## src/rtl/pipe_hazard_ctrl_pkg.sv

```systemverilog
// Shared types and constants for the pipeline hazard sequencer.
// Imported by the interface, the match unit and the controller.
package pipe_pkg;

  typedef enum logic [1:0] {
    RUN,
    STALL,
    MEM_WAIT
  } state_t;

  localparam logic [4:0] REG_ZERO = 5'd0;

  localparam logic [1:0] NO_STALL = 2'd0;
  localparam logic [1:0] STALL_1  = 2'd1;
  localparam logic [1:0] STALL_2  = 2'd2;

endpackage

```

## src/rtl/pipe_hazard_ctrl_if.sv

```systemverilog
// Signal bundle between the ID/EX/MEM datapath and the hazard sequencer.
// slave = the sequencer, master = whoever drives the datapath side.
interface pipe_hazard_ctrl_if #(
  parameter int CNT_W = 32
);

  logic [4:0]       id_rs;
  logic [4:0]       id_rt;
  logic             id_uses_rt;
  logic             id_branch;
  logic             id_branch_taken;
  logic             id_jump;
  logic             ex_regwrite;
  logic             ex_memread;
  logic [4:0]       ex_dst;
  logic             mem_access;
  logic             dmem_ready;

  logic             pc_en;
  logic             ifid_en;
  logic             idex_en;
  logic             exmem_en;
  logic             ifid_flush;
  logic             idex_flush;
  logic             memwb_bubble;
  logic             dmem_req;
  logic             mem_err;
  logic [CNT_W-1:0] stall_cycles;

  modport master (
    output id_rs, id_rt, id_uses_rt,
    output id_branch, id_branch_taken, id_jump,
    output ex_regwrite, ex_memread, ex_dst,
    output mem_access, dmem_ready,
    input  pc_en, ifid_en, idex_en, exmem_en,
    input  ifid_flush, idex_flush, memwb_bubble,
    input  dmem_req, mem_err, stall_cycles
  );

  modport slave (
    input  id_rs, id_rt, id_uses_rt,
    input  id_branch, id_branch_taken, id_jump,
    input  ex_regwrite, ex_memread, ex_dst,
    input  mem_access, dmem_ready,
    output pc_en, ifid_en, idex_en, exmem_en,
    output ifid_flush, idex_flush, memwb_bubble,
    output dmem_req, mem_err, stall_cycles
  );

endinterface

```

## src/rtl/pipe_hazard_ctrl_hazard_match.sv

```systemverilog
// Register-dependency check between the ID instruction and the EX result.
// Returns how many bubbles ID must wait before its operands are usable.
module hazard_match
  import pipe_pkg::*;
(
  input  logic [4:0] id_rs,
  input  logic [4:0] id_rt,
  input  logic       id_uses_rt,
  input  logic       id_branch,
  input  logic       ex_regwrite,
  input  logic       ex_memread,
  input  logic [4:0] ex_dst,
  output logic [1:0] need
);

  logic match;

  assign match = (ex_dst != REG_ZERO) &&
                 ((ex_dst == id_rs) ||
                  (id_uses_rt && ex_dst == id_rt));

  // Branches compare in ID, so even an ALU result is one cycle late.
  always_comb begin
    need = NO_STALL;
    if (match) begin
      if (id_branch && ex_memread)
        need = STALL_2;
      else if (id_branch && ex_regwrite)
        need = STALL_1;
      else if (!id_branch && ex_memread)
        need = STALL_1;
    end
  end

endmodule

```

## src/rtl/pipe_hazard_ctrl.sv

```systemverilog
// Stall/flush sequencer: data stalls, branch squash, dmem freeze.
// Also counts cycles in which the PC was held.
module pipe_hazard_ctrl
  import pipe_pkg::*;
#(
  parameter int CNT_W       = 32,
  parameter int MEM_TIMEOUT = 255,
  parameter int TO_W        = 8
) (
  input  logic               clk,
  input  logic               rst,
  pipe_hazard_ctrl_if.slave  bus
);

  localparam bit HAS_TO = (MEM_TIMEOUT != 0);
  localparam logic [TO_W-1:0] TO_LAST =
    TO_W'(MEM_TIMEOUT - 1);

  state_t           state;
  logic [1:0]       stall_left;
  logic             ret_stall;
  logic [TO_W-1:0]  wait_cnt;
  logic [CNT_W-1:0] stall_cycles;

  logic [1:0] need;
  logic       in_wait;
  logic       stall_mode;
  logic       req;
  logic       timeout;
  logic       freeze;
  logic       data_stall;
  logic       ctrl_flush;
  logic       pc_hold;

  hazard_match u_match (
    .id_rs       (bus.id_rs),
    .id_rt       (bus.id_rt),
    .id_uses_rt  (bus.id_uses_rt),
    .id_branch   (bus.id_branch),
    .ex_regwrite (bus.ex_regwrite),
    .ex_memread  (bus.ex_memread),
    .ex_dst      (bus.ex_dst),
    .need        (need)
  );

  // The completion cycle of a wait behaves as the state it returns to.
  assign in_wait    = (state == MEM_WAIT);
  assign stall_mode = (state == STALL) ||
                      (in_wait && ret_stall);
  assign req        = in_wait || bus.mem_access;
  assign timeout    = HAS_TO && in_wait &&
                      !bus.dmem_ready &&
                      (wait_cnt == TO_LAST);
  assign freeze     = req && !bus.dmem_ready && !timeout;
  assign data_stall = stall_mode || (need != NO_STALL);
  assign ctrl_flush = bus.id_jump ||
                      (bus.id_branch && bus.id_branch_taken);
  assign pc_hold    = freeze || data_stall;

  assign bus.stall_cycles = stall_cycles;

  // Enables and flushes: freeze beats data stall beats squash.
  always_comb begin
    bus.pc_en        = 1'b1;
    bus.ifid_en      = 1'b1;
    bus.idex_en      = 1'b1;
    bus.exmem_en     = 1'b1;
    bus.ifid_flush   = 1'b0;
    bus.idex_flush   = 1'b0;
    bus.memwb_bubble = 1'b0;
    bus.dmem_req     = req && !rst;
    bus.mem_err      = timeout && !rst;
    if (rst) begin
      bus.pc_en        = 1'b0;
      bus.ifid_en      = 1'b0;
      bus.idex_en      = 1'b0;
      bus.exmem_en     = 1'b0;
      bus.ifid_flush   = 1'b1;
      bus.idex_flush   = 1'b1;
      bus.memwb_bubble = 1'b1;
    end else if (freeze) begin
      bus.pc_en        = 1'b0;
      bus.ifid_en      = 1'b0;
      bus.idex_en      = 1'b0;
      bus.exmem_en     = 1'b0;
      bus.memwb_bubble = 1'b1;
    end else if (data_stall) begin
      bus.pc_en      = 1'b0;
      bus.ifid_en    = 1'b0;
      bus.idex_flush = 1'b1;
    end else if (ctrl_flush) begin
      bus.ifid_flush = 1'b1;
    end
  end

  // Sequencer state, wait timer and saturating stall counter.
  always_ff @(posedge clk) begin
    if (rst) begin
      state        <= RUN;
      stall_left   <= 2'd0;
      ret_stall    <= 1'b0;
      wait_cnt     <= '0;
      stall_cycles <= '0;
    end else begin
      if (in_wait)
        wait_cnt <= wait_cnt + 1'b1;
      if (freeze) begin
        if (!in_wait) begin
          state     <= MEM_WAIT;
          wait_cnt  <= '0;
          ret_stall <= (state == STALL);
        end
      end else if (stall_mode) begin
        ret_stall  <= 1'b0;
        stall_left <= stall_left - 2'd1;
        state      <= (stall_left > 2'd1) ? STALL : RUN;
      end else begin
        ret_stall <= 1'b0;
        if (need == STALL_2) begin
          state      <= STALL;
          stall_left <= 2'd1;
        end else begin
          state <= RUN;
        end
      end
      if (pc_hold && stall_cycles != '1)
        stall_cycles <= stall_cycles + 1'b1;
    end
  end

endmodule

```

## src/flat_wrapper.sv

```systemverilog
// flat-port wrapper written by rule: the top's interface ports become plain ports
module pipe_hazard_ctrl_flat import pipe_pkg::*;
#(
  parameter int CNT_W       = 32,
  parameter int MEM_TIMEOUT = 255,
  parameter int TO_W        = 8
)
  (clk, rst, bus_id_rs, bus_id_rt, bus_id_uses_rt, bus_id_branch, bus_id_branch_taken, bus_id_jump, bus_ex_regwrite, bus_ex_memread, bus_ex_dst, bus_mem_access, bus_dmem_ready, bus_pc_en, bus_ifid_en, bus_idex_en, bus_exmem_en, bus_ifid_flush, bus_idex_flush, bus_memwb_bubble, bus_dmem_req, bus_mem_err, bus_stall_cycles);
  pipe_hazard_ctrl_if #(.CNT_W(CNT_W)) bus_i ();
  input  logic clk;
  input  logic rst;
  input wire logic [$bits(bus_i.id_rs)-1:0] bus_id_rs;
  input wire logic [$bits(bus_i.id_rt)-1:0] bus_id_rt;
  input wire logic [$bits(bus_i.id_uses_rt)-1:0] bus_id_uses_rt;
  input wire logic [$bits(bus_i.id_branch)-1:0] bus_id_branch;
  input wire logic [$bits(bus_i.id_branch_taken)-1:0] bus_id_branch_taken;
  input wire logic [$bits(bus_i.id_jump)-1:0] bus_id_jump;
  input wire logic [$bits(bus_i.ex_regwrite)-1:0] bus_ex_regwrite;
  input wire logic [$bits(bus_i.ex_memread)-1:0] bus_ex_memread;
  input wire logic [$bits(bus_i.ex_dst)-1:0] bus_ex_dst;
  input wire logic [$bits(bus_i.mem_access)-1:0] bus_mem_access;
  input wire logic [$bits(bus_i.dmem_ready)-1:0] bus_dmem_ready;
  output wire logic [$bits(bus_i.pc_en)-1:0] bus_pc_en;
  output wire logic [$bits(bus_i.ifid_en)-1:0] bus_ifid_en;
  output wire logic [$bits(bus_i.idex_en)-1:0] bus_idex_en;
  output wire logic [$bits(bus_i.exmem_en)-1:0] bus_exmem_en;
  output wire logic [$bits(bus_i.ifid_flush)-1:0] bus_ifid_flush;
  output wire logic [$bits(bus_i.idex_flush)-1:0] bus_idex_flush;
  output wire logic [$bits(bus_i.memwb_bubble)-1:0] bus_memwb_bubble;
  output wire logic [$bits(bus_i.dmem_req)-1:0] bus_dmem_req;
  output wire logic [$bits(bus_i.mem_err)-1:0] bus_mem_err;
  output wire logic [$bits(bus_i.stall_cycles)-1:0] bus_stall_cycles;
  assign bus_i.id_rs = bus_id_rs;
  assign bus_i.id_rt = bus_id_rt;
  assign bus_i.id_uses_rt = bus_id_uses_rt;
  assign bus_i.id_branch = bus_id_branch;
  assign bus_i.id_branch_taken = bus_id_branch_taken;
  assign bus_i.id_jump = bus_id_jump;
  assign bus_i.ex_regwrite = bus_ex_regwrite;
  assign bus_i.ex_memread = bus_ex_memread;
  assign bus_i.ex_dst = bus_ex_dst;
  assign bus_i.mem_access = bus_mem_access;
  assign bus_i.dmem_ready = bus_dmem_ready;
  assign bus_pc_en = bus_i.pc_en;
  assign bus_ifid_en = bus_i.ifid_en;
  assign bus_idex_en = bus_i.idex_en;
  assign bus_exmem_en = bus_i.exmem_en;
  assign bus_ifid_flush = bus_i.ifid_flush;
  assign bus_idex_flush = bus_i.idex_flush;
  assign bus_memwb_bubble = bus_i.memwb_bubble;
  assign bus_dmem_req = bus_i.dmem_req;
  assign bus_mem_err = bus_i.mem_err;
  assign bus_stall_cycles = bus_i.stall_cycles;
  pipe_hazard_ctrl #(.CNT_W(CNT_W), .MEM_TIMEOUT(MEM_TIMEOUT), .TO_W(TO_W)) u_core (.clk(clk), .rst(rst), .bus(bus_i));
endmodule
```

## config.mk

```make
export PLATFORM = asap7
export DESIGN_NAME = pipe_hazard_ctrl_flat
export DESIGN_NICKNAME = d
export VERILOG_FILES = /design/src/rtl/pipe_hazard_ctrl_pkg.sv /design/src/rtl/pipe_hazard_ctrl_if.sv /design/src/rtl/pipe_hazard_ctrl_hazard_match.sv /design/src/rtl/pipe_hazard_ctrl.sv /design/src/flat_wrapper.sv
export SDC_FILE = /design/constraint.sdc
export NUM_CORES = 1
export LEC_CHECK = 0
export BUFFER_PORTS_ARGS = -buffer_cell BUFx3_ASAP7_75t_R
export CORE_MARGIN = 1
export CORE_UTILIZATION = 40
export CORNER = TC
export CTS_CLUSTER_DIAMETER = 5
export CTS_CLUSTER_SIZE = 12
export DETAILED_ROUTE_END_ITERATION = 10
export GPL_TIMING_DRIVEN = 0
export PLACE_DENSITY = 0.68
export REMOVE_ABC_BUFFERS = 1
export SYNTH_ARGS = -nofsm -noshare
export SYNTH_HDL_FRONTEND = slang
export SYNTH_HIERARCHICAL = 1
export SYNTH_MINIMUM_KEEP_SIZE = 0
export SYNTH_SLANG_ARGS = --single-unit
export TNS_END_PERCENT = 5
```

## constraint.sdc

```tcl
# times in ps, capacitances in fF
create_clock -name clk -period 450 [get_ports clk]
set_clock_uncertainty 5 [all_clocks]
set_input_delay 45 -clock clk [delete_from_list [all_inputs] [get_ports clk]]
set_output_delay 45 -clock clk [all_outputs]
set_load 2 [all_outputs]
```

## asap7_excerpts/config.mk

```make
# From asap7/config.mk (excerpt)
# The design's config.mk overrides what is set with ?=.
export DONT_USE_CELLS          = *x1p*_ASAP7* *xp*_ASAP7*
export DONT_USE_CELLS          += SDF* ICG*
export PLACE_DENSITY ?= 0.60
export MIN_ROUTING_LAYER       ?= M2
export MIN_CLK_ROUTING_LAYER   ?= M4
export MAX_ROUTING_LAYER       ?= M7
```

## asap7_excerpts/tech.lef

```lef
# From asap7/lef/asap7_tech_1x_201209.lef (excerpt)
LAYER M1
  TYPE ROUTING ;
  DIRECTION VERTICAL ;
  PITCH 0.036 ;
  WIDTH 0.018 ;
END M1
LAYER M2
  TYPE ROUTING ;
  DIRECTION HORIZONTAL ;
  WIDTH 0.018 ;
  PITCH 0.045 0.036 ;
END M2
LAYER M3
  TYPE ROUTING ;
  DIRECTION VERTICAL ;
  PITCH 0.036 ;
  WIDTH 0.018 ;
END M3
LAYER M4
  TYPE ROUTING ;
  DIRECTION HORIZONTAL ;
  PITCH 0.048 ;
  WIDTH 0.024 ;
END M4
LAYER M5
  TYPE ROUTING ;
  DIRECTION VERTICAL ;
  PITCH 0.048 ;
  WIDTH 0.024 ;
END M5
LAYER M6
  TYPE ROUTING ;
  DIRECTION HORIZONTAL ;
  PITCH 0.064 ;
  WIDTH 0.032 ;
END M6
LAYER M7
  TYPE ROUTING ;
  DIRECTION VERTICAL ;
  PITCH 0.064 ;
  WIDTH 0.032 ;
  TYPE ROUTING ;
  DIRECTION VERTICAL ;
END M7
# From asap7/lef/asap7sc7p5t_28_R_1x_220121a.lef (excerpt)
SITE asap7sc7p5t
  CLASS CORE ;
  SIZE 0.054 BY 0.270 ;
END asap7sc7p5t
```

## asap7_excerpts/setRC.tcl

```tcl
# From asap7/setRC.tcl (excerpt)
# kohm/um and fF/um, for estimates until the routed wires are extracted.
set_layer_rc -layer M2 -resistance 4.62311E-02 -capacitance 1.84542E-01
set_layer_rc -layer M3 -resistance 3.63251E-02 -capacitance 1.53955E-01
set_layer_rc -layer M4 -resistance 2.03083E-02 -capacitance 1.89434E-01
set_layer_rc -layer M5 -resistance 1.93005E-02 -capacitance 1.71593E-01
set_layer_rc -layer M6 -resistance 1.18619E-02 -capacitance 1.76146E-01
set_layer_rc -layer M7 -resistance 1.25311E-02 -capacitance 1.47030E-01
set_wire_rc -signal -resistance 3.23151E-02 -capacitance 1.73323E-01
set_wire_rc -clock -resistance 5.13971E-02 -capacitance 1.44549E-01
```

## asap7_excerpts/cells.lib

```liberty
/* Excerpt of the cell library that the flow read, with its values unchanged. Cells: for some kinds
   of gate, the type with the most total area after synthesis of run 1. It also covers part of the
   worst setup path after synthesis of run 1. Some of that path's arcs have their delay table, in
   full. The other tables are samples, cut to their first index points. Units and nominal
   conditions, the same in each file, are given once. Other cells, attributes and tables are
   omitted. */
/* asap7/lib/NLDM/asap7sc7p5t_INVBUF_RVT_TT_nldm_220122.lib.gz */
library (asap7sc7p5t_INVBUF_RVT_TT_nldm_211120) {
  delay_model : table_lookup;
  capacitive_load_unit (1,ff);
  leakage_power_unit : "1pW";
  time_unit : "1ps";
  voltage_unit : "1V";
  nom_temperature : 25;
  nom_voltage : 0.7;
  operating_conditions (PVT_0P7V_25C) {
    process : 1;
    temperature : 25;
    voltage : 0.7;
  }
  lu_table_template (delay_template_7x7_x1) {
    variable_1 : input_net_transition;
    variable_2 : total_output_net_capacitance;
  }
  power_lut_template (power_template_7x7_x1) {
    variable_1 : input_transition_time;
    variable_2 : total_output_net_capacitance;
  }
  cell (BUFx2_ASAP7_75t_R) {
    area : 0.0729;
    pin (Y) {
      direction : output;
      function : "A";
      timing () {
        related_pin : "A";
        timing_sense : positive_unate;
        timing_type : combinational;
        cell_fall (delay_template_7x7_x1) {
          index_1 ("5, 10, 20, 40, 80, 160, 320");
          index_2 ("1.44, 2.88, 5.76, 11.52, 23.04, 46.08, 92.16");
          values ( \
            "18.469, 21.5177, 26.7805, 36.4587, 55.2937, 92.8053, 167.651", \
            "20.1543, 23.2247, 28.4881, 38.1668, 57.0363, 94.5265, 169.396", \
            "23.8343, 26.8191, 32.0155, 41.7962, 60.6564, 98.2173, 173.081", \
            "30.2713, 33.4216, 38.7057, 48.4234, 67.1997, 104.667, 179.54", \
            "39.1506, 42.5447, 48.1008, 57.9234, 76.8625, 114.324, 189.127", \
            "51.4428, 55.2048, 61.1634, 71.2342, 90.1515, 127.804, 202.553", \
            "67.8243, 72.1925, 78.8022, 89.4095, 108.375, 145.638, 220.33" \
          );
        }
      }
    }
    pin (A) {
      direction : input;
      capacitance : 0.534279;
    }
  }
  cell (INVx1_ASAP7_75t_R) {
    area : 0.04374;
    leakage_power () {
      value : 51.1588;
    }
    pin (Y) {
      direction : output;
      function : "!A";
      internal_power () {
        related_pin : "A";
        rise_power (power_template_7x7_x1) {
          index_1 ("5, 10, 20");
          index_2 ("0.72, 1.44");
          values ( \
            "0.121576, 0.124757", \
            "0.116237, 0.119238", \
            "0.114365, 0.116262" \
          );
        }
      }
    }
    pin (A) {
      direction : input;
      capacitance : 0.619928;
    }
  }
}
/* asap7/lib/NLDM/asap7sc7p5t_SEQ_RVT_TT_nldm_220123.lib */
library (asap7sc7p5t_SEQ_RVT_TT_nldm_220123) {
  power_lut_template (passive_power_template_7x1) {
    variable_1 : input_transition_time;
  }
  cell (DFFHQNx1_ASAP7_75t_R) {
    area : 0.2916;
    leakage_power () {
      value : 229.737;
    }
    pin (QN) {
      direction : output;
      function : "IQN";
    }
    pin (CLK) {
      direction : input;
      capacitance : 0.474736;
      internal_power () {
        when : "(!D * !QN)";
        fall_power (passive_power_template_7x1) {
          index_1 ("5, 10");
          values ( \
            "0.573837, 0.570405" \
          );
        }
      }
    }
    pin (D) {
      direction : input;
      capacitance : 0.558822;
    }
    ff (IQN,IQNN) {
      clocked_on : "CLK";
      next_state : "!D";
    }
  }
}
/* asap7/lib/NLDM/asap7sc7p5t_SIMPLE_RVT_TT_nldm_211120.lib.gz */
library (asap7sc7p5t_SIMPLE_RVT_TT_nldm_211120) {
  lu_table_template (delay_template_7x7_x1) {
    variable_1 : input_net_transition;
    variable_2 : total_output_net_capacitance;
  }
  cell (AND3x1_ASAP7_75t_R) {
    area : 0.08748;
    leakage_power () {
      value : 100.76;
    }
    pin (Y) {
      direction : output;
      function : "(A * B * C)";
    }
    pin (A) {
      direction : input;
      capacitance : 0.589755;
    }
    pin (B) {
      direction : input;
      capacitance : 0.553015;
    }
    pin (C) {
      direction : input;
      capacitance : 0.55229;
    }
  }
  cell (OR3x1_ASAP7_75t_R) {
    area : 0.08748;
    pin (Y) {
      direction : output;
      function : "(A) + (B) + (C)";
      timing () {
        related_pin : "C";
        timing_sense : positive_unate;
        timing_type : combinational;
        cell_fall (delay_template_7x7_x1) {
          index_1 ("5, 10, 20, 40, 80, 160, 320");
          index_2 ("0.72, 1.44, 2.88, 5.76, 11.52, 23.04, 46.08");
          values ( \
            "27.9606, 31.5357, 37.4773, 47.77, 66.8839, 104.335, 178.991", \
            "29.074, 32.6708, 38.621, 48.8835, 68.0187, 105.477, 180.134", \
            "31.1625, 34.7543, 40.6799, 50.9759, 70.111, 107.56, 182.219", \
            "34.8504, 38.4776, 44.4442, 54.7112, 73.8859, 111.315, 185.969", \
            "40.131, 43.9123, 50.0861, 60.5315, 79.814, 117.305, 191.944", \
            "47.9471, 51.9898, 58.5046, 69.3361, 88.8213, 126.511, 201.259", \
            "60.1479, 64.6324, 71.6151, 82.9485, 102.859, 140.383, 215.225" \
          );
        }
      }
    }
    pin (A) {
      direction : input;
      capacitance : 0.591509;
    }
    pin (B) {
      direction : input;
      capacitance : 0.553062;
    }
    pin (C) {
      direction : input;
      capacitance : 0.553348;
    }
  }
  cell (OR4x1_ASAP7_75t_R) {
    area : 0.10206;
    leakage_power () {
      value : 88.8269;
    }
    pin (Y) {
      direction : output;
      function : "(A) + (B) + (C) + (D)";
    }
    pin (A) {
      direction : input;
      capacitance : 0.596175;
    }
    pin (B) {
      direction : input;
      capacitance : 0.551855;
    }
    pin (C) {
      direction : input;
      capacitance : 0.547777;
    }
    pin (D) {
      direction : input;
      capacitance : 0.567232;
    }
  }
}
```

# Yosys cells after proc, flatten, opt, wreduce, memory -nomap -nowiden
# Index checks and enable logic that the tools add are counted.
[word_totals]
register_bits = 45
elab_cells = 75
out_inout_bits = 41
input_bits = 25
[op_classes]
n_addsub = 3
n_bitwise = 1
mux = 28
eq_ne = 8
n_reduce_logical = 29
order_cmp = 1
[op_table]
columns = ["op", "count"]
rows = [
  ["$add A32 B1 Y32 const B", 1],
  ["$ne A32 B32 Y1 const B", 1],
  ["$mux W8", 3],
  ["$mux W1", 18],
  ["$logic_and A1 B1 Y1", 14],
  ["$mux W2", 7],
  ["$eq A5 B5 Y1", 2],
  ["$add A8 B1 Y8 const B", 1],
  ["$eq A8 B8 Y1 const B", 1],
  ["$logic_or A1 B1 Y1", 6],
  ["$reduce_bool A5 Y1", 1],
  ["$eq A2 B2 Y1 const B", 2],
  ["$logic_not A1 Y1", 4],
  ["$reduce_bool A2 Y1", 2],
  ["$eq A2 B1 Y1 const B", 1],
  ["$gt A2 B1 Y1 const B", 1],
  ["$ne A2 B2 Y1 const B", 1],
  ["$reduce_and A2 Y1", 1],
  ["$reduce_or A2 Y1", 1],
  ["$sub A2 B1 Y2 const B", 1],
  ["$not A1 Y1", 1],
]

# Depth between registers and ports, before layout
# Gate-level depths: netlist of run 1.
[logic_depth]
depth_word = 11
ltp_mapped = 10
ltp_nobuf = 9

# Cells and area by module
# The synthesis of run 1 kept the hierarchy.
[by_module_without_submodules]
columns = ["mod", "area_each_um2", "seq_area_each_um2", "cells_each", "n_inst"]
rows = [
  ["pipe_hazard_ctrl", 33.971, 13.122, 270, 1],
  ["hazard_match", 2.610, 0.000, 20, 1],
]

# Least setup slack after synthesis of run 1
# No wires, ideal clock.
[synth_path]
path_kind = "register to output"
start = "reg u_core.wait_cnt[1]"
end = "out bus_pc_en"
stages_incl_launch_ff = 10
n_path_buf = 3
slack_ps = 83.0
arrival_time_ps = 317.0
t_required_ps = 400.0
cell_sequence = "DFFHQNx1 > OR4x1 > OR3x1 > OA211x2 > BUFx3 > OR2x2 > BUFx2 > INVx1 > AND2x2 > BUFx2"
[synth_between]
elab_chain_cells = 6
[synth_rtl]
columns = ["item", "line", "text"]
rows = [
  ["from (decl)", "pipe_hazard_ctrl.sv:22", "logic [TO_W-1:0] wait_cnt;"],
  ["from (signal assigned)", "pipe_hazard_ctrl.sv:106", "wait_cnt <= wait_cnt + 1'b1;"],
  ["$eq A8 B8 Y1", "pipe_hazard_ctrl.sv:53", "(wait_cnt == TO_LAST);"],
  ["$logic_and A1 B1 Y1", "pipe_hazard_ctrl.sv:52", "!bus.dmem_ready &&"],
  ["$logic_not A1 Y1", "pipe_hazard_ctrl.sv:54", "assign freeze = req && !bus.dmem_ready && !timeout;"],
  ["$logic_and A1 B1 Y1", "pipe_hazard_ctrl.sv:54", ""],
  ["$mux W1 (2 in a row)", "n/a", ""],
  ["to (decl)", "flat_wrapper.sv:23", "output wire logic [$bits(bus_i.pc_en)-1:0] bus_pc_en;"],
]
# No other way between the ends.

# Worst setup path after layout of run 1
[layout_path]
start = "reg u_core.stall_cycles[2], in the netlist u_core/bus.stall_cycles[2]"
end = "reg u_core.stall_cycles[18], in the netlist u_core/bus.stall_cycles[18]"
[layout_between]
elab_chain_cells = 2
elab_cells_between_ends = 3
cone_classes = "add/sub (1); eq/ne (1); reduce/logical (1)"
[layout_rtl]
columns = ["item", "line", "text"]
rows = [
  ["from (decl)", "pipe_hazard_ctrl.sv:23", "logic [CNT_W-1:0] stall_cycles;"],
  ["from (signal assigned)", "pipe_hazard_ctrl.sv:127", "stall_cycles <= stall_cycles + 1'b1;"],
  ["parallel branches: the longest is 2 deep, another holds $add A32 B1 Y32", "n/a", ""],
]
# Parallel ways; which one is timed is not known.
# A chain may end at the register's enable or synchronous reset.

# The excerpt's cells in the synthesized netlist of run 1
[synth_cells_by_type]
columns = ["lib_cell", "count", "total_area_um2"]
rows = [
  ["DFFHQNx1", 45, 13.122],
  ["INVx1", 48, 2.100],
  ["AND3x1", 20, 1.750],
  ["OR4x1", 16, 1.633],
  ["OR3x1", 18, 1.575],
  ["BUFx2", 9, 0.656],
  ["types not in the excerpt (24)", 134, 15.746],
  ["all cells", 290, 36.581],
]

# Worst setup path after synthesis of run 1, arc by arc
# No wires, ideal clock.
[synth_launch]
path_kind = "register to output"
launch_clk_at_ps = 0.0
[synth_path_arcs]
columns = ["lib_cell", "arc", "edges", "input_slew_ps", "fanout", "load_cap_fF", "cell_delay_ps", "t_out_ps"]
rows = [
  ["DFFHQNx1", "CLK -> QN", "rise -> fall", 0.0, 4, 2.95, 57.5, 57.5],
  ["OR4x1", "A -> Y", "fall -> fall", 35.4, 1, 0.55, 38.4, 95.9],
  ["OR3x1", "C -> Y", "fall -> fall", 13.1, 4, 2.11, 36.1, 131.9],
  ["OA211x2", "A1 -> Y", "fall -> fall", 21.6, 2, 1.73, 36.4, 168.4],
  ["BUFx3", "A -> Y", "fall -> fall", 16.6, 10, 7.38, 28.6, 196.9],
  ["OR2x2", "B -> Y", "fall -> fall", 21.1, 1, 0.53, 25.5, 222.4],
  ["BUFx2", "A -> Y", "fall -> fall", 8.3, 3, 3.58, 23.9, 246.3],
  ["INVx1", "A -> Y", "fall -> rise", 16.6, 3, 3.02, 20.4, 266.7],
  ["AND2x2", "A -> Y", "rise -> rise", 29.7, 2, 2.53, 27.8, 294.5],
  ["BUFx2", "A -> Y", "rise -> rise", 16.8, 1, 2.00, 22.4, 317.0],
]
[synth_path_end]
arrival_time_ps = 317.0
t_required_ps = 400.0
slack_ps = 83.0

==> results of run 1 <==
[synthesized netlist by cell type (all sizes together)]
library cell	count	area [um^2]
AOI21	6	0.700
OR4	16	1.63
OR3	18	1.57
INV	48	2.10
DFFHQN	45	13.1
AND3	20	1.75
OR5	9	1.06
AO33	1	0.146
AO21	14	1.22
NOR2	8	0.700
BUF	15	1.36
NAND3	1	0.160
XNOR2	13	2.16
OA21	9	0.919
XOR2	1	0.160
AND4	2	0.219
AOI211	7	1.22
OAI21	10	1.17
NAND2	9	0.787
OA211	13	1.52
AOI221	3	0.612
OR2	9	0.787
AND2	9	0.787
AO31	1	0.233
NOR3	3	0.481
[cell usage in the layout (no fill, tap or decap)]
cell | synthesis | final
OA211x2 | 13 | 13
BUFx10 | 0 | 1
AO31x2 | 1 | 1
OR5x2 | 1 | 1
XOR2x2 | 1 | 1
OR4x1 | 16 | 16
AO33x2 | 1 | 1
BUFx2 | 9 | 5
XNOR2x2 | 8 | 8
AND4x2 | 1 | 1
NAND3x1 | 1 | 1
AND3x1 | 20 | 20
AO21x1 | 14 | 14
NOR2x1 | 8 | 8
OR5x1 | 8 | 8
AOI211x1 | 7 | 7
INVx3 | 0 | 2
OA21x2 | 9 | 9
AOI21x1 | 6 | 6
XNOR2x1 | 5 | 5
AND4x1 | 1 | 1
INVx1 | 48 | 48
AND2x2 | 9 | 9
OR2x2 | 9 | 9
NAND2x1 | 9 | 9
NOR3x1 | 3 | 3
DFFHQNx1 | 45 | 45
OAI21x1 | 10 | 10
AOI221x1 | 3 | 3
BUFx3 | 3 | 65
OR3x1 | 18 | 18
[layer usage]
metal  GRT usage (%)  vias to the layer above  wire length [um]
M3              12.2                      144               321
M2              13.7                     1460               277
M7                 0                        -                 0
M4              3.27                       31                76
M1                 -                     1112                 -
M6                 0                        0                 0
M5              1.97                        0                23
[per-stage QoR]
step / hold slack (ps) / utilization (%)
3_5_place_dp: 53.0 / 47.8
6_report: 6.30 / 48.6
3_3_place_gp: 52.3 / 47.8
5_1_grt: 7.13 / 48.6
2_1_floorplan: 34.7 / -
4_1_cts: 7.72 / 48.6
[state kept, by name, summed over array words and instances, names as in the netlist]
name and count:
u_core/bus.stall_cycles 32, u_core/state 2, u_core/wait_cnt 8, u_core/ret_stall 1, u_core/stall_left 2
[final cells by class]
class	count	area [um^2]	share of cell area [%]
sequential	45	13.1	30.1
tap	70	2.04	4.67
multi-input combinational	182	20.0	45.8
inverter	48	2.10	4.81
clock buffer	6	0.569	1.30
clock inverter	2	0.146	0.334
timing repair buffer	65	5.69	13.0
[cell families after synthesis]
family	Yosys count	share of synthesized area, %
AOI/OAI and AO/OA	64	21.2
xor gates and xnor gates	14	6.34
buffers and inverters	63	9.45
DFF	45	35.9
and+or+nand+nor	104	27.2
[worst max-delay path: stages, from the launching register on]
cell and delay (ps):
DFFHQNx1 73, OR5x1 67, OR3x1 66, OR4x1 54
OAI21x1 59, NOR3x1 60, OA211x2 46
[report_power, final]
part / leakage, nW / total (mW) / internal (mW) / switching, mW
clock: 0.801 / 0.0623 / 0.0225 / 0.0398
combinational: 30.7 / 0.0289 / 0.0142 / 0.0147
sequential: 9.85 / 0.120 / 0.119 / 0.00114
[worst min-delay path by stage]
stage | startpoint | end
after global routing | rst | u_core/bus.stall_cycles[31]$_SDFFE_PP0P_
after global placement | u_core/bus.stall_cycles[31]$_SDFFE_PP0P_ | u_core/bus.stall_cycles[31]$_SDFFE_PP0P_
final | rst | u_core/bus.stall_cycles[31]$_SDFFE_PP0P_
after CTS | rst | u_core/bus.stall_cycles[31]$_SDFFE_PP0P_
after floorplan | rst | u_core/bus.stall_cycles[31]$_SDFFE_PP0P_
after detailed placement | u_core/bus.stall_cycles[31]$_SDFFE_PP0P_ | u_core/bus.stall_cycles[31]$_SDFFE_PP0P_
==> summary.txt, run 1 <==
Status
  • Status: complete, no violations

Worst setup path
  • Worst reg2reg endpoint: u_core/bus.stall_cycles[18]$_SDFFE_PP0P_
  • Setup crit end kind: flip-flop
  • Critical path class: reg -> reg
  • FF-to-FF path depth: 6
  • Worst EP required: ~500 ps
  • Crit Reg-Reg Startpoint: u_core/bus.stall_cycles[2]$_SDFFE_PP0P_
  • Crit-path max FO: 30
  • Startpoint Class: flip-flop
  • Critical path capture point: u_core/bus.stall_cycles[18]$_SDFFE_PP0P_
  • R2R Setup Slk: about 17 ps
  • Worst setup path startpoint: u_core/bus.stall_cycles[2]$_SDFFE_PP0P_
  • Crit path arrival time: approximately 490 ps

Die
  • Initial Util: between 40% and 50%
  • Core area: 89.8 um^2
  • I/O Pins: 66
  • Height of the die: ~12 um
  • Row cnt: 35
  • Die area: between 100 and 150 um^2
  • Die W: 11.6 um

Clock tree
  • Post CTS Setup Buffer Count: 0
  • Root Buffer: BUFx2
  • Clk sinks: 45
  • CTS tree: built
  • PostCTS Resize Cnt: 0
  • H-tree levels: 2
  • TritonCTS Buffers: 5
  • Post-CTS Hold Buffers: 0
  • Clk Latency, worst-skew pair: 58 ps
  • CTS Buffer Depth: 2
  • Reg clk slew, reported paths: 45 ps

Layout
  • Syn-to-layout area delta: 19.4%
  • Non-Filler Instances: between 400 and 500
  • Antenna cells: 0
  • Ratio of cells with drive above 1 in the final layout: between 30% and 40%
  • Fillers: approximately 510
  • Nets: 372
  • Fin area: about 44 um^2

Routing
  • Vias per std cell: 6.57
  • Final ANT Viol Nets: 0
  • Vias: around 2700
  • Number of remaining DRC errors: 0
  • DR pass1 iterations: 3
  • Avg WL per Cell: around 1.7 um
  • 1st-iter DRT viols: 75
  • Final WL: ~700 um

Power
  • Pwr/cell area: 4830 mW/mm^2
  • Peak VDD IR: roughly 1300 uV
  • Total power: between 200 and 250 uW
  • Lkg Pwr: just over 40 nW

Flow run
  • Max Cap Violations: 0

Timing
  • Final setup viols: 0
  • Fin crit share: a little over nine tenths
  • RSZ-0062 raised after global routing: false
  • Clock period minus worst slack: around 430 ps
  • Hold Violations, Final: 0
  • Fmax: between 2 and 2.5 GHz
  • Slew @ Worst Pin: around 230 ps
  • Worst Setup Slack, final: roughly 17 ps
  • Slew headroom: between 20% and 30%
  • Pins Over Slew Limit: 0
  • Sum of negative setup slack: 0 ps

Placement
  • I/O Buffers: 65
  • Placed Instance Area: 43.0 um^2
  • Placed Instances: 410
  • GPL Wtd Cong: 0.535
  • Pre-CTS setup slack: -14.3 ps
  • DPL Wire Length: 526 um

Worst hold path
  • Hold depth: 2
  • HP Class: in -> reg

Logic synthesis
  • Post-Syn Area per Cell: approximately 0.13 um^2
  • Mapped Cells: 290
  • Synth Register Bits: 45
  • Fraction of the yosys area taken by sequential cells: 35.9%
  • Cell area after synthesis: around 37 um^2
  • Synth cell types: 30
  • Synth warn: 34

Global routing
  • First-pass GRT wire length: 1150 um
  • Number of global-route vias before repair: ~2700
  • Overflow after GRT: 0
  • Largest net degree at the start of global routing: 31
  • All-layer global routing usage: 6.35%
(Power assumes the default switching activity.)
==> inputs of run 2 (changes only) <==
- PLACE_DENSITY: 0.68 -> unset
- PLACE_DENSITY_LB_ADDON: unset -> 0.25
==> summary.txt, run 2 (synthesis results as in run 1) <==
Die
  • I/O Pins: 66
  • Row cnt: 35
  • Die area: roughly 130 um^2
  • Initial Util: roughly 41%
  • Die W: 11.6 um
  • Core area: ~90 um^2
  • Height of the die: roughly 12 um

Layout
  • Largest register FFs: 32
  • Ratio of cells with drive above 1 in the final layout: 36.1%
  • Syn-to-layout area delta: 19.5%
  • Commonest non-fill, non-tap cell in the layout: BUFx3
  • Leading cell types in the layout, fill and taps excluded: BUFx3 (65), INVx1 (48), DFFHQNx1 (45)
  • Largest Register: u_core/bus.stall_cycles
  • Fin area: ~44 um^2
  • Top flop regs: u_core/bus.stall_cycles (32), u_core/wait_cnt (8)
  • Antenna cells: 0
  • Nets: around 370
  • Non-Filler Instances: around 420

Worst setup path
  • Slowest stage cell, crit path: DFFHQNx1
  • Crit-path cells: OR4x1, OR3x1, OA211x2, OR2x2, INVx1, AND2x2, BUFx3
  • Crit path max-delay family: simple AND/OR/NAND/NOR gates
  • Worst EP required: about 400 ps
  • Crit path arrival time: around 360 ps
  • Critical path buffers and inverters: 2
  • Startpoint Class: flip-flop
  • Setup crit end kind: output port
  • Critical path class: reg -> out
  • CP max stage delay: around 70 ps
  • Crit-path max FO: 12

Timing
  • Clock period minus worst slack: slightly above 400 ps
  • Slew @ Worst Pin: around 190 ps
  • Slew headroom: 40.6%
  • Final setup viols: 0
  • Fmax: roughly 2.4 GHz
  • Pins Over Slew Limit: 0
  • Sum of negative setup slack: 0 ps
  • Fin crit share: between 90% and 100%
  • Hold Violations, Final: 0
  • Final hold slack: 8.08 ps
  • RSZ-0062 raised after global routing: false

Clock tree
  • H-tree levels: 2
  • TritonCTS Buffers: 5
  • PostCTS Resize Cnt: 0
  • Post-CTS Hold Buffers: 0
  • CTS Buffer Depth: 2
  • Reg clk slew, reported paths: ~42 ps
  • Clk Latency, worst-skew pair: ~56 ps
  • CTS tree: built
  • Post CTS Setup Buffer Count: 0
  • Clk sinks: 45
  • Root Buffer: BUFx2

Power
  • Peak VDD IR: between 1000 and 1500 uV
  • Total power: between 200 and 250 uW
  • Pwr/cell area: 4720 mW/mm^2
  • Lkg Pwr: roughly 41 nW

Placement
  • Placed Instance Area: approximately 43 um^2
  • Placed Instances: just over 400
  • I/O Buffers: 65
  • GPL Wtd Cong: approximately 0.53
  • DPL Wire Length: ~530 um

Global routing
  • First-pass GRT wire length: 1180 um
  • Overflow after GRT: 0
  • Largest net degree at the start of global routing: 31
  • Number of global-route vias before repair: approximately 2700
  • All-layer global routing usage: under 10%

Routing
  • Top Layer Used: M5
  • DR pass1 iterations: 4
  • 1st-iter DRT viols: 30
  • WL M4: roughly 65 um
  • Final ANT Viol Nets: 0
  • Vias per std cell: about 6.5
  • Vias: approximately 2700
  • Final WL: around 720 um
  • Avg WL per Cell: 1.73 um
  • WL M2: about 290 um
  • DR WL M3: between 300 and 400 um
  • Number of remaining DRC errors: 0

Worst hold path
  • HP Class: in -> reg

Status
  • Status: complete, no violations

Flow run
  • Max Cap Violations: 0
## run 2: metal layers
layer | track usage [%] | vias to the layer above
M1 | - | 1116
M2 | 13.5 | 1457
M3 | 13.4 | 130
M4 | 3.15 | 30
M5 | 1.97 | 0
M6 | 0 | 0
M7 | 0 | -
## run 2: per-stage QoR
stage               worst slack (ps)  utilization [%]
finish                          38.9             48.7
global route                    26.4             48.7
CTS                             5.87             48.5
detailed placement             -20.2             47.8
global placement               -17.3             47.8
floorplan                       44.1                -
## run 2: power breakdown
part | internal (mW) | switching (mW)
Combinational | 0.0143 | 0.0152
Sequential | 0.119 | 0.00115
Clock | 0.0185 | 0.0384
## run 2: worst paths after layout
| kind | depth (start not counted) | start | end | slack, ps |
|---|---|---|---|---|
| min reg2reg | 1 | u_core/bus.stall_cycles[31]$_SDFFE_PP0P_ | u_core/bus.stall_cycles[31]$_SDFFE_PP0P_ | 52 |
| max reg2reg | 6 | u_core/bus.stall_cycles[2]$_SDFFE_PP0P_ | u_core/bus.stall_cycles[16]$_SDFFE_PP0P_ | 48 |
| min | 2 | rst | u_core/bus.stall_cycles[31]$_SDFFE_PP0P_ | 8 |
| max | 7 | u_core/wait_cnt[1]$_SDFF_PP0_ | bus_pc_en | 39 |
## run 2: layout make-up
| type | instances | area, um^2 |
|---|---|---|
| well taps | 70 | 2.04 |
| clock inverters | 1 | 0.0729 |
| repair buffers | 65 | 5.69 |
| fillers | 491 | 46.1 |
| flip-flops and latches | 45 | 13.1 |
| clock buffers | 7 | 0.554 |
| inverters | 48 | 2.10 |
| multi-input cells | 183 | 20.1 |
## run 2: worst reg2reg max path, stage by stage (launching register included)
cell and delay [ps]:
DFFHQNx1 74, OR5x1 66, OR3x1 65, OR4x1 62, OAI21x1 40, OR5x1 51, AND3x1 26
==> inputs of run 3 (changes only) <==
- CAP_MARGIN: unset -> 0
- CORE_UTILIZATION: 40 -> 50
- clock period: 450 -> 420 ps (I/O delays scaled with it)
==> summary.txt, run 3 (synthesis results as in run 1) <==
Layout
  • Ratio of cells with drive above 1 in the final layout: between 30% and 40%
  • Syn-to-layout area delta: 21.6%
  • Largest Register: u_core/bus.stall_cycles
  • Commonest non-fill, non-tap cell in the layout: BUFx3
  • Nets: ~380
  • Antenna cells: 0
  • Largest register FFs: 32
  • Top flop regs: u_core/bus.stall_cycles (32), u_core/wait_cnt (8)
  • Fin area: 44.5 um^2
  • Leading cell types in the layout, fill and taps excluded: BUFx3 (73), INVx1 (48), DFFHQNx1 (45)
  • Final core occ: ~63%

Worst setup path
  • Worst EP required: about 460 ps
  • Critical path buffers and inverters: 0
  • Startpoint Class: flip-flop
  • FF-to-FF path depth: 6
  • Worst reg2reg endpoint: u_core/bus.stall_cycles[16]$_SDFFE_PP0P_
  • Slowest stage cell, crit path: DFFHQNx1
  • Crit-path max FO: 15
  • Crit path arrival time: around 440 ps
  • WP depth: 6
  • R2R Setup Slk: 19 ps
  • Crit Reg-Reg Startpoint: u_core/bus.stall_cycles[2]$_SDFFE_PP0P_
  • CP max stage delay: approximately 74 ps
  • Crit path max-delay family: simple AND/OR/NAND/NOR gates
  • Crit-path cells: OR5x1, OR3x1, OR4x1, OAI21x1, OR5x1, AND3x1
  • Critical path class: reg -> reg
  • Crit-path most repeated cell: OR5x1
  • Setup crit end kind: flip-flop

Global routing
  • Most Crowded Layer GR: M2
  • M2 usage in global routing: between 10% and 20%
  • M4 GRT Util: under 10%
  • All-layer global routing usage: under 10%
  • Number of global-route vias before repair: approximately 2700
  • Largest net degree at the start of global routing: 27
  • Overflow after GRT: 0
  • M3 Track Usage GR: around 15%
  • First-pass GRT wire length: ~1100 um

Timing
  • Clock period minus worst slack: 401 ps
  • Slew headroom: between 40% and 50%
  • Fmax: 2.49 GHz
  • Hold Violations, Final: 0
  • Fin crit share: 95.5%
  • RSZ-0062 raised after global routing: false
  • Slew @ Worst Pin: approximately 180 ps
  • Pins Over Slew Limit: 0
  • Worst Setup Slack, final: ~19 ps
  • Sum of negative setup slack: 0 ps
  • Final setup viols: 0
  • Final hold slack: 3.53 ps

Placement
  • I/O Buffers: 65
  • GPL Wtd Cong: ~0.54
  • Pre-CTS setup slack: -38.8 ps
  • Placed Instance Area: 42.7 um^2
  • DPL Wire Length: between 500 and 600 um

Die
  • Height of the die: 10.6 um
  • I/O Pins: 66
  • Die area: between 100 and 150 um^2
  • Row cnt: 31
  • Initial Util: slightly above 50%
  • Core area: 71.0 um^2
  • Die W: between 10 and 15 um

Flow run
  • Max Cap Violations: 0

Power
  • Peak VDD IR: roughly 2700 uV
  • Pwr/cell area: around 5400 mW/mm^2
  • Lkg Pwr: approximately 43 nW

Clock tree
  • Clk Latency, worst-skew pair: approximately 55 ps
  • TritonCTS Buffers: 5
  • Root Buffer: BUFx2
  • PostCTS Resize Cnt: 0
  • CTS Buffer Depth: 2
  • CTS tree: built
  • Reg clk slew, reported paths: between 40 and 50 ps
  • Clk sinks: 45
  • H-tree levels: 2
  • Post-CTS Hold Buffers: 0

Routing
  • Number of remaining DRC errors: 0
  • Vias: 2819
  • Final WL: approximately 690 um
  • Vias per std cell: 6.73
  • Final ANT Viol Nets: 0
  • 1st-iter DRT viols: 48
  • DR pass1 iterations: 4
  • Avg WL per Cell: between 1.5 and 2 um

Worst hold path
  • HP Class: in -> reg
  • Hold Startpoint: rst
  • Hold depth: 2
  • Hold path endpoint: u_core/bus.stall_cycles[31]$_SDFFE_PP0P_

Status
  • Status: complete, no violations
run 3: cell count changes in the layout (fill, tap and decap cells not counted), sizes merged:
| cell | previous run | this run |
|---|---|---|
| BUF | 72 | 81 |
| INV | 49 | 48 |
run 3: worst max-delay path by stage:
stage	start	to	slack, ps
global route	u_core/bus.stall_cycles[2]$_SDFFE_PP0P_	u_core/bus.stall_cycles[16]$_SDFFE_PP0P_	7
detailed placement	bus_ex_dst[4]	u_core/bus.stall_cycles[18]$_SDFFE_PP0P_	-39
floorplan	bus_id_rs[4]	u_core/bus.stall_cycles[18]$_SDFFE_PP0P_	17
finish	u_core/bus.stall_cycles[2]$_SDFFE_PP0P_	u_core/bus.stall_cycles[16]$_SDFFE_PP0P_	19
global placement	bus_ex_dst[4]	u_core/bus.stall_cycles[18]$_SDFFE_PP0P_	-41
CTS	u_core/wait_cnt[1]$_SDFF_PP0_	bus_pc_en	6
run 3: stage by stage:
step / total power [mW] / std cells
CTS: 0.241 / 411
global placement: 0.165 / 402
global route: 0.248 / 419
detailed placement: 0.165 / 402
floorplan: 0.152 / 275
finish: 0.242 / 419
run 3: per-layer routing:
layer | routed length [um] | up-vias
M6 | 0 | 0
M5 | 21 | 0
M7 | 0 | -
M1 | - | 1135
M2 | 254 | 1491
M3 | 334 | 164
M4 | 80 | 29
run 3: cell type report:
type	count	area (um^2)
fill	391	26.5
inverter	48	2.10
clock buffer	8	0.948
timing repair buffer	73	6.39
sequential	45	13.1
multi-input combinational	183	20.1
tap	62	1.81
run 3: report_power, final:
group / total [mW] / internal, mW / leakage [nW] / switching, mW
logic: 0.0330 / 0.0166 / 32.0 / 0.0164
registers: 0.128 / 0.127 / 9.85 / 0.00122
clock network: 0.0805 / 0.0403 / 1.19 / 0.0402
total: 0.242 / 0.184 / 43.0 / 0.0577
run 3: repair_timing:
item,in CTS,in global routing
setup endpoints to repair,5,2
gates cloned,1,0
endpoints found under the hold margin,0,0
pin swaps,2,1
setup buffers,0,8
